[src/rtl/bcd_down_timer.sv]
// bcd_down_timer: MM:SS BCD countdown timer, {min1, min0, sec1, sec0}.
// Preset via load (digits clamped to valid BCD time), counts down at TICK_HZ
// derived from CLK_HZ, and flags expiry on time_out.
// Optional build macro: AUTO_RELOAD_EN. When defined, the last accepted preset
// is kept in a shadow register and reloaded on expiry, with a one-cycle
// time_out pulse.
module bcd_down_timer #(
    parameter int CLK_HZ  = 100000000,
    parameter int TICK_HZ = 1
) (
    input  logic        clk,
    input  logic        init_rst,
    input  logic        rst,
    input  logic        load,
    input  logic [15:0] preset,
    input  logic        start,
    input  logic        pause,
    output logic [15:0] times,
    output logic [15:0] time_out,
    output logic        running
);

    localparam int DIV = CLK_HZ / TICK_HZ;
    localparam int PW  = $clog2(DIV);
    localparam logic [PW-1:0] P_LAST = PW'(DIV - 1);

    typedef enum logic [1:0] {IDLE, RUN, PAUSE, DONE} state_t;

    state_t        r_state, w_state_nx;
    logic [15:0]   r_times, w_times_nx;
    logic [PW-1:0] r_presc, w_presc_nx;
    logic [15:0]   r_time_out;
    logic [15:0]   w_dec;
    logic [15:0]   w_clamped;
    logic          w_reload;
`ifdef AUTO_RELOAD_EN
    logic [15:0]   r_shadow, w_shadow_nx;
`endif

    // Force each digit into its legal range: tens <= 5, units <= 9.
    function automatic logic [15:0] clamp_bcd(input logic [15:0] p);
        logic [3:0] m1, m0, s1, s0;
        m1 = (p[15:12] > 4'd5) ? 4'd5 : p[15:12];
        m0 = (p[11:8]  > 4'd9) ? 4'd9 : p[11:8];
        s1 = (p[7:4]   > 4'd5) ? 4'd5 : p[7:4];
        s0 = (p[3:0]   > 4'd9) ? 4'd9 : p[3:0];
        return {m1, m0, s1, s0};
    endfunction

    // One-second BCD decrement with borrow chain; saturates at 00:00.
    function automatic logic [15:0] bcd_dec(input logic [15:0] t);
        logic [3:0] m1, m0, s1, s0;
        {m1, m0, s1, s0} = t;
        if (t != 16'h0000) begin
            if (s0 != 4'd0) begin
                s0 = s0 - 4'd1;
            end else begin
                s0 = 4'd9;
                if (s1 != 4'd0) begin
                    s1 = s1 - 4'd1;
                end else begin
                    s1 = 4'd5;
                    if (m0 != 4'd0) begin
                        m0 = m0 - 4'd1;
                    end else begin
                        m0 = 4'd9;
                        m1 = m1 - 4'd1;
                    end
                end
            end
        end
        return {m1, m0, s1, s0};
    endfunction

    assign w_dec     = bcd_dec(r_times);
    assign w_clamped = clamp_bcd(preset);

    // Next-state logic; branch order encodes rst > load > pause > start > tick.
    always_comb begin
        w_state_nx  = r_state;
        w_times_nx  = r_times;
        w_presc_nx  = r_presc;
        w_reload    = 1'b0;
`ifdef AUTO_RELOAD_EN
        w_shadow_nx = r_shadow;
`endif
        if (rst) begin
            w_state_nx  = IDLE;
            w_times_nx  = 16'h0000;
            w_presc_nx  = '0;
`ifdef AUTO_RELOAD_EN
            w_shadow_nx = 16'h0000;
`endif
        end else if (load && r_state != RUN) begin
            w_state_nx  = IDLE;
            w_times_nx  = w_clamped;
            w_presc_nx  = '0;
`ifdef AUTO_RELOAD_EN
            w_shadow_nx = w_clamped;
`endif
        end else if (pause && (r_state == RUN || r_state == PAUSE)) begin
            // prescaler held so a resume keeps the partial second
            w_state_nx = PAUSE;
        end else if (start && r_state == IDLE) begin
            w_state_nx = (r_times != 16'h0000) ? RUN : DONE;
            w_presc_nx = '0;
        end else if (start && r_state == PAUSE) begin
            w_state_nx = RUN;
        end else if (r_state == RUN) begin
            if (r_presc == P_LAST) begin
                w_presc_nx = '0;
                w_times_nx = w_dec;
                if (w_dec == 16'h0000) begin
`ifdef AUTO_RELOAD_EN
                    if (r_shadow != 16'h0000) begin
                        w_times_nx = r_shadow;
                        w_reload   = 1'b1;
                    end else begin
                        w_state_nx = DONE;
                    end
`else
                    w_state_nx = DONE;
`endif
                end
            end else begin
                w_presc_nx = r_presc + 1'b1;
            end
        end
    end

    // State registers; time_out tracks the next state so it lines up with DONE.
    always_ff @(posedge clk or negedge init_rst) begin
        if (!init_rst) begin
            r_state    <= IDLE;
            r_times    <= 16'h0000;
            r_presc    <= '0;
            r_time_out <= 16'h0000;
        end else begin
            r_state    <= w_state_nx;
            r_times    <= w_times_nx;
            r_presc    <= w_presc_nx;
            r_time_out <= {16{(w_state_nx == DONE) || w_reload}};
        end
    end

`ifdef AUTO_RELOAD_EN
    // Shadow copy of the last accepted preset for reload on expiry.
    always_ff @(posedge clk or negedge init_rst) begin
        if (!init_rst) r_shadow <= 16'h0000;
        else           r_shadow <= w_shadow_nx;
    end
`endif

    assign times    = r_times;
    assign time_out = r_time_out;
    assign running  = (r_state == RUN);

endmodule

[config.mk]
export PLATFORM = asap7
export DESIGN_NAME = bcd_down_timer
export DESIGN_NICKNAME = d
export VERILOG_FILES = /design/src/rtl/bcd_down_timer.sv
export SDC_FILE = /design/constraint.sdc
export NUM_CORES = 1
export LEC_CHECK = 0
export BUFFER_PORTS_ARGS = -buffer_cell BUFx2_ASAP7_75t_R
export CAP_MARGIN = 30
export CORE_MARGIN = 1
export CORE_UTILIZATION = 35
export CORNER = TC
export DETAILED_ROUTE_END_ITERATION = 7
export GPL_TIMING_DRIVEN = 0
export SETUP_SLACK_MARGIN = 50.0
export SLEW_MARGIN = 25
export SYNTH_ARGS = -nofsm -noshare
export SYNTH_HDL_FRONTEND = slang
export SYNTH_SLANG_ARGS = --single-unit
[constraint.sdc]
# times in ps, capacitances in fF
create_clock -name clk -period 410 [get_ports clk]
set_clock_uncertainty 5 [all_clocks]
set_input_delay 41 -clock clk [delete_from_list [all_inputs] [get_ports clk]]
set_output_delay 41 -clock clk [all_outputs]
set_load 5 [all_outputs]
==> reports/results.txt, run 1 <==
Status - finished, final reports clean
Yosys warns - 1
Final Hold Viols - 0
Gr ovfl total - 0
Mapped Cells - 370
Yosys top cell by area - DFFASRHQNx1
Die Y - 13.8 um
Largest net degree at the start of global routing - 47
Post-synth top area share - 35.9%
Max-Slew Margin vs Limit - 34.1%
CP Class - register to register
Cell row count - 43
Multi-input gate area - 26.1 um2
Per-cell routed wire length - 1.94 um
Hpwl dp - 838 um
CP endpoint kind - register
Via density - 6.84
DIE AREA - 190 um2
DR pass1 iterations - 2
Core Region - 136 um2
Max-cap violations - 0
Total track usage - 6.99%
Post-synthesis register bit count - 46
Max Root-Sink Buffers - 2
# IOs - 55
Sequential element share of the synthesized area - 35.9%
Highest net fanout along the worst path - 9
Endpoints failing setup - 0
Distinct cell type count after synthesis - 37
Static Leak - 46.6 nW
Vias - 3914
RSZ-0062 raised after global routing - yes
Reg clk slew, reported paths - 26 ps
# fillers - 745
Antenna viol nets, final - 0
Power density over the cells - 5660 nW/um2
Top post-synthesis cells by area - DFFASRHQNx1, AND3x1, OAI21x1, NAND2x1, OR3x1
DRT iter0 DRCs - 106
Share of cells above drive strength 1 - 39.7%
CTS tree - built
FF/Latch Area - 17.4 um2
Final wirelength - 1110 um
Most frequent cells in the layout - BUFx2, DFFASRHQNx1, TIEHIx1, INVx1, AND3x1
TritonCTS sink count - 46
Avg Inst Size Synth - 0.131 um2
Setup_tns - 0 ps
Die Wd - 13.8 um
Fmax - 2820 MHz
Max-slew violations - 0
Type of origin of the critical path - register
Leading cell type in the layout, fill and taps excluded - BUFx2
Number of global-route vias before repair - 3569
H-tree depth - 2
Fin nets - 507
Worst EP arrival - 392 ps
Initial Util - 35.7%
I/O Buffers - 53
PnR Total Power - 0.000332 W
First-pass GRT wire length - 1730 um
Area delta synth->final - 20.9%
Peak supply drop - 0.00173 V
Post-route DRC - 0
Worst-Margin Slew - 211 ps
Worst EP required - 447 ps
Hold Crit Class - input pin to async pin
Post-layout min period - 354 ps
Synth Cell Area - 48.5 um2
Skew-Pair Late Insertion Delay - 59 ps
Ant. Diodes - 0
CTS Buf Count - 5
Post-Route Utilization - 43.1%
Root Buffer - BUFx4
GP Congestion - 0.566
Period utilisation layout - 86.5%
synth_stat cells, drive strengths merged:
| master | instances |
|---|---|
| AOI211 | 1 |
| XOR2 | 5 |
| OA211 | 12 |
| DFFASRHQN | 46 |
| OA21 | 14 |
| NAND2 | 22 |
| AND3 | 32 |
| INV | 36 |
| AO221 | 1 |
| AO31 | 2 |
| AND5 | 5 |
| AO21 | 18 |
| AND2 | 21 |
| TIEHI | 1 |
| BUF | 36 |
| NOR2 | 13 |
| OAI21 | 18 |
| AND4 | 18 |
| AO32 | 8 |
| OA22 | 2 |
| OR2 | 11 |
| OR4 | 8 |
| NOR3 | 2 |
| OR5 | 7 |
| XNOR2 | 6 |
| AOI21 | 1 |
| OR3 | 21 |
| NAND3 | 3 |
layout make-up:
class	count	share of cell area [%]
Tie cell	46	3.43
Clock buffer	8	1.64
Multi-Input combinational cell	251	44.5
Tap cell	86	4.27
Sequential cell	46	29.7
Inverter	36	2.71
Buffer	36	5.69
Timing Repair Buffer	63	8.00
path summary, 6_finish.rpt:
kind | slack (ps) | start | cells after the start | endpoint
max in group asynchronous | 343 | init_rst | 1 | r_presc[8]$_DFFE_PN0P_
min in group clk | 16 | preset[1] | 3 | times[1]$_DFFE_PN0P_
worst max-delay path | 56 | r_presc[5]$_DFFE_PN0P_ | 9 | times[4]$_DFFE_PN0P_
worst max register to register | 56 | r_presc[5]$_DFFE_PN0P_ | 9 | times[4]$_DFFE_PN0P_
worst min register to register | 64 | times[13]$_DFFE_PN0P_ | 1 | times[13]$_DFFE_PN0P_
worst min-delay path | 11 | init_rst | 1 | times[4]$_DFFE_PN0P_
where the power goes:
part | total, W | leakage (nW) | internal, W | switching [W]
clock | 0.0000874 | 1.21 | 0.0000429 | 0.0000445
combinational | 0.000150 | 38.7 | 0.0000685 | 0.0000816
sequential | 0.0000944 | 6.68 | 0.0000866 | 0.00000777
metrics by stage:
stage / instance area (um2) / hold slack [ps] / std cells / setup WS (ps)
4_1_cts: 58.0 / 1.21 / 564 / 53.3
6_report: 58.7 / 11.4 / 572 / 55.5
3_5_place_dp: 56.9 / 65.1 / 554 / 51.6
3_3_place_gp: 56.9 / 64.7 / 554 / 51.4
2_1_floorplan: 50.5 / 14.8 / 415 / 72.8
5_1_grt: 58.7 / 14.5 / 572 / 48.1
registers in the layout (all words and copies together) (netlist names):
name	flops
r_state	2
time_out	1
r_presc	27
times	16
critical path, cell delays in order, from the launching register on:
cell,delay [ps]
DFFASRHQNx1,70
OR5x1,49
BUFx3,27
INVx1,15
AND4x2,45
AO21x1,26
BUFx6f,23
AND2x4,27
OA211x2,28
AO21x2,16
cell families (layout without fill, tap and decap cells):
| group | Yosys count | count (layout) | share of synthesized area, % |
|---|---|---|---|
| compound gates | 77 | 77 | 17.9 |
| flops | 46 | 46 | 35.9 |
| xor+xnor | 11 | 11 | 3.64 |
| other cells | 1 | 46 | 0.0901 |
| buf+inv | 72 | 143 | 10.1 |
| simple gates | 163 | 163 | 32.3 |
what timing repair did:
action                                  4_1_cts  5_1_grt
gates cloned                                  0        0
setup buffers                                 0        7
hold endpoints to repair                      2        1
resized for setup                             1        0
endpoints found under the setup margin        1       13
hold buffers                                  2        1
routing by layer:
metal | wire (um) | track usage, %
M7 | 0 | 0
M6 | 0 | 0
M5 | 29 | 1.73
M4 | 78 | 1.59
M3 | 573 | 15.2
M2 | 426 | 15.2
(Power assumes the default switching activity.)
==> run 2, diff against run 1 <==
Settings changed: GPL_TIMING_DRIVEN 0 to default.
==> run 2 against run 1 <==
Effect of this change:
- non-clock buffer count shrank 24
- combinational power decreased by 4%
- critical path depth is 2 lower
- maximum frequency rose by 2.3%
- design area shrank 3.9%
==> reports/results.txt, run 2 (synthesis results as in run 1) <==
Status - finished, final reports clean
CTS tree - built
Most frequent cells in the layout - BUFx2, DFFASRHQNx1, TIEHIx1, INVx1, AND3x1
TritonCTS sink count - 46
PnR Total Power - 0.000309 W
Min Hold Slack - 1.69 ps
Cell row count - 43
Hpwl dp - 801 um
Vias - 3752
H-tree depth - 2
# IOs - 55
Power density over the cells - 5490 nW/um2
Worst setup margin - 63.7 ps
Share of cells above drive strength 1 - 36.3%
Max reg flops - 27
Largest net degree at the start of global routing - 47
CP endpoint kind - register
Max-slew violations - 0
CP Class - register to register
Buffers & Inverters on Critical Path - 0
Max-Slew Margin vs Limit - 65.5%
Static Leak - 42.1 nW
RSZ-0062 raised after global routing - no
Via density - 6.87
Die Y - 13.8 um
Biggest register - r_presc
Gr ovfl total - 0
CP max-delay cell - DFFASRHQNx1
DIE AREA - 190 um2
Type of origin of the critical path - register
CTS Buf Count - 5
Die Wd - 13.8 um
Leading cell type in the layout, fill and taps excluded - BUFx2
CP max stage delay - 86 ps
First-pass GRT wire length - 1690 um
Max-cap violations - 0
Dpl ws - 60.3 ps
Root Buffer - BUFx4
Per-cell routed wire length - 1.97 um
Endpoints failing setup - 0
I/O Buffers - 54
Final Hold Viols - 0
Placed inst area - 54.7 um2
DRT iter0 DRCs - 73
Highest net fanout along the worst path - 11
Ant. Diodes - 0
Core Region - 136 um2
Cell chain of the critical path - AND3x1 > AND3x2 > AO221x2 > AND5x1 > OA211x2 > OA21x2 > AND2x4
Hold Crit Class - input pin to async pin
Design area - 56.4 um2
Peak supply drop - 0.00175 V
Worst EP required - 447 ps
Post-layout min period - 346 ps
CP top delay family - simple AND/OR/NAND/NOR gates
Worst-Margin Slew - 110 ps
Post-route DRC - 0
Skew-Pair Late Insertion Delay - 58 ps
Total track usage - 6.83%
Final wirelength - 1070 um
Number of global-route vias before repair - 3517
Reg clk slew, reported paths - 26 ps
Initial Util - 35.7%
Setup_tns - 0 ps
Antenna viol nets, final - 0
Fin nets - 483
Max Root-Sink Buffers - 2
Worst EP arrival - 383 ps
DR pass1 iterations - 3
Area delta synth->final - 16.2%
GP Congestion - 0.578
Fmax - 2890 MHz
Period utilisation layout - 84.5%
==> run 2: cell types whose count changed in the layout (fill, tap and decap cells not counted) <==
cell / delta
BUFx12f: +1
BUFx4f: -1
BUFx3: +4
BUFx2: -22
BUFx8: -1
BUFx6f: -7
==> run 2: metal layers <==
metal  global-route usage, %  wire, um
M2                      15.5       420
M3                      13.9       535
M4                      1.72        78
M5                      2.05        39
M6                         0         0
M7                         0         0
==> run 2: through the flow <==
| step | utilization [%] | std cells |
|---|---|---|
| 2_1_floorplan | - | 415 |
| 3_3_place_gp | 40.2 | 532 |
| 3_5_place_dp | 40.2 | 532 |
| 4_1_cts | 40.8 | 540 |
| 5_1_grt | 41.4 | 546 |
| 6_report | 41.4 | 546 |
==> run 2: final cells by class <==
type	instances	area [um2]
fillers	733	79.7
clock buffers	6	0.685
well taps	86	2.51
inverters	36	1.59
flip-flops and latches	46	17.4
repair buffers	75	6.01
tie cells	46	2.01
multi-input cells	251	26.1
==> run 2: worst min-delay path, delay by kind of cell <==
kind	cells	cell delay [ps]
buffers and inverters	3	53
==> run 2: power by group <==
| part | leakage, nW | switching (W) | internal (W) |
|---|---|---|---|
| Combinational | 34.6 | 0.0000804 | 0.0000632 |
| Sequential | 6.68 | 0.00000761 | 0.0000866 |
| Clock | 0.836 | 0.0000408 | 0.0000304 |
| Total | 42.1 | 0.000129 | 0.000180 |
==> run 2: final timing paths <==
path	start	to	slack, ps	cells past startpoint
setup reg to reg	times[1]$_DFFE_PN0P_	r_state[1]$_DFF_PN0_	64	7
hold reg to reg	times[15]$_DFFE_PN0P_	times[15]$_DFFE_PN0P_	64	1
max in group asynchronous	init_rst	r_presc[9]$_DFFE_PN0P_	347	4
min in group clk	preset[2]	times[2]$_DFFE_PN0P_	16	3
hold / removal	init_rst	times[2]$_DFFE_PN0P_	2	3
setup / recovery	times[1]$_DFFE_PN0P_	r_state[1]$_DFF_PN0_	64	7
==> run 2: repair_timing <==
action | CTS | global route
hold buffers | 2 | 2
endpoints found under the setup margin | 0 | 2
setup buffers | 0 | 2
resized for setup | 0 | 1
endpoints found under the hold margin | 2 | 12
==> run 3, diff against run 2 <==
Clock period 410 ps to 295 ps, I/O delays scaled along.
==> run 3 against run 2 <==
Effect of this change:
- critical path depth grew 1
- largest cell class unchanged
- the flow now finishes with violations (negative setup slack)
- critical endpoint unchanged
- combinational power rose by 88%
- design area grew 20%
- flip-flop and latch count did not move
- maximum frequency grew 9.0%
==> reports/results.txt, run 3 (synthesis results as in run 1) <==
Worst setup margin - -22.9 ps
Static Leak - 64.4 nW
Biggest register - r_presc
Share of cells above drive strength 1 - 50.3%
Antenna viol nets, final - 0
Initial Util - 35.7%
Highest net fanout along the worst path - 4
H-tree depth - 2
# fillers - 751
Final Hold Viols - 0
Die Wd - 13.8 um
Final wirelength - 1180 um
FF/Latch Area - 17.4 um2
Peak supply drop - 0.00226 V
TritonCTS sink count - 46
I/O Buffers - 54
Post-route DRC - 0
Gr ovfl total - 0
Sw Ratio - 38.4%
Hold Crit Class - input pin to async pin
Clock share of power - 23.2%
Cell row count - 43
Root Buffer - BUFx4
DIE AREA - 190 um2
Status - finished, violations left
Multi-input gate area - 26.8 um2
Combinational share of power - 52.3%
Failing checks - negative setup slack
Setup_tns - -372 ps
Ant. Diodes - 0
Worst-Margin Slew - 211 ps
Per-cell routed wire length - 1.82 um
Min Hold Slack - 1.81 ps
Fin nets - 582
Die Y - 13.8 um
Vias - 4192
Int Pwr - 0.000318 W
Max-Slew Margin vs Limit - 34.1%
Placed inst area - 62.4 um2
Endpoints failing setup - 42
First-pass GRT wire length - 1880 um
RSZ-0062 raised after global routing - yes
Total track usage - 7.58%
Core Region - 136 um2
Worst EP required - 334 ps
CTS Buf Count - 5
Max-slew violations - 0
Max-cap violations - 0
Power density over the cells - 7660 nW/um2
Post-layout min period - 318 ps
Sequential Power Share - 24.5%
CP endpoint kind - register
Via density - 6.48
Period utilisation layout - 108%
Leading cell type in the layout, fill and taps excluded - BUFx3
Area delta synth->final - 38.9%
Fmax - 3150 MHz
Worst EP arrival - 356 ps
CP Class - register to register
DRT iter0 DRCs - 45
Dpl ws - -21.4 ps
GP Congestion - 0.554
Hpwl dp - 911 um
Post-Route Utilization - 49.6%
DR pass1 iterations - 4
# IOs - 55
Skew-Pair Late Insertion Delay - 58 ps
CTS tree - built
NetSw - 0.000198 W
Max Root-Sink Buffers - 2
Max reg flops - 27
Most frequent cells in the layout - BUFx3, BUFx2, DFFASRHQNx1, TIEHIx1, AND3x1
Number of global-route vias before repair - 4025
Design area - 67.4 um2
Type of origin of the critical path - register
Reg clk slew, reported paths - 26 ps
Largest net degree at the start of global routing - 47
## run 3: cell types whose count changed in the layout (fill, tap and decap cells not counted), sizes merged
cell | previous run | this run
BUF | 81 | 182
## run 3: area by class of cell
cell class | count | share of cell area, %
Tap cell | 86 | 3.72
Multi-Input combinational cell | 251 | 39.8
Clock buffer | 8 | 1.43
Timing Repair Buffer | 174 | 23.6
Inverter | 36 | 2.66
Tie cell | 46 | 2.98
Sequential cell | 46 | 25.9
## run 3: critical path: stages, from the launching register on
cell and delay [ps]:
DFFASRHQNx1 65, OR5x1 53, BUFx6f 22, INVx3 7, AND4x2 39, AND5x1 39
OA211x2 28, OA21x2 25, AND2x4 19
## run 3: what timing repair did
action                                 4_1_cts  5_1_grt
setup endpoints to repair                   69       54
setup buffers                               14        8
pin swaps                                   19        6
gates resized for setup                     38       27
hold buffers                                 2        0
endpoints found under the hold margin        2        0
gates cloned                                 1        0
## run 3: final timing paths
| check | start | end | slack (ps) | depth (start not counted) |
|---|---|---|---|---|
| setup / recovery | r_presc[5]$_DFFE_PN0P_ | r_state[1]$_DFF_PN0_ | -23 | 8 |
| hold / removal | init_rst | times[7]$_DFFE_PN0P_ | 2 | 1 |
| setup reg to reg | r_presc[5]$_DFFE_PN0P_ | r_state[1]$_DFF_PN0_ | -23 | 8 |
| hold reg to reg | times[15]$_DFFE_PN0P_ | times[15]$_DFFE_PN0P_ | 70 | 2 |
| max in group asynchronous | init_rst | r_presc[5]$_DFFE_PN0P_ | 240 | 1 |
| min in group clk | preset[2] | times[2]$_DFFE_PN0P_ | 4 | 3 |
## run 3: layer usage
| layer | global-route usage, % | vias up | wire, um |
|---|---|---|---|
| M1 | - | 1628 | - |
| M2 | 16.5 | 2290 | 423 |
| M3 | 16.2 | 224 | 615 |
| M4 | 1.51 | 50 | 90 |
| M5 | 2.55 | 0 | 47 |
| M6 | 0 | 0 | 0 |
| M7 | 0 | - | 0 |
## run 3: per-stage QoR
step / std cells / total power (W)
CTS: 639 / 0.000507
detailed placement: 614 / 0.000373
floorplan: 415 / 0.000305
global route: 647 / 0.000534
global placement: 614 / 0.000372
finish: 647 / 0.000516
## run 3: power by group through the flow
stage	sequential (W)	combinational, W	clock (W)
floorplan	0.000133	0.000171	0
global placement	0.000130	0.000242	0
detailed placement	0.000131	0.000242	0
CTS	0.000127	0.000258	0.000123
global route	0.000127	0.000280	0.000127
finish	0.000127	0.000270	0.000120
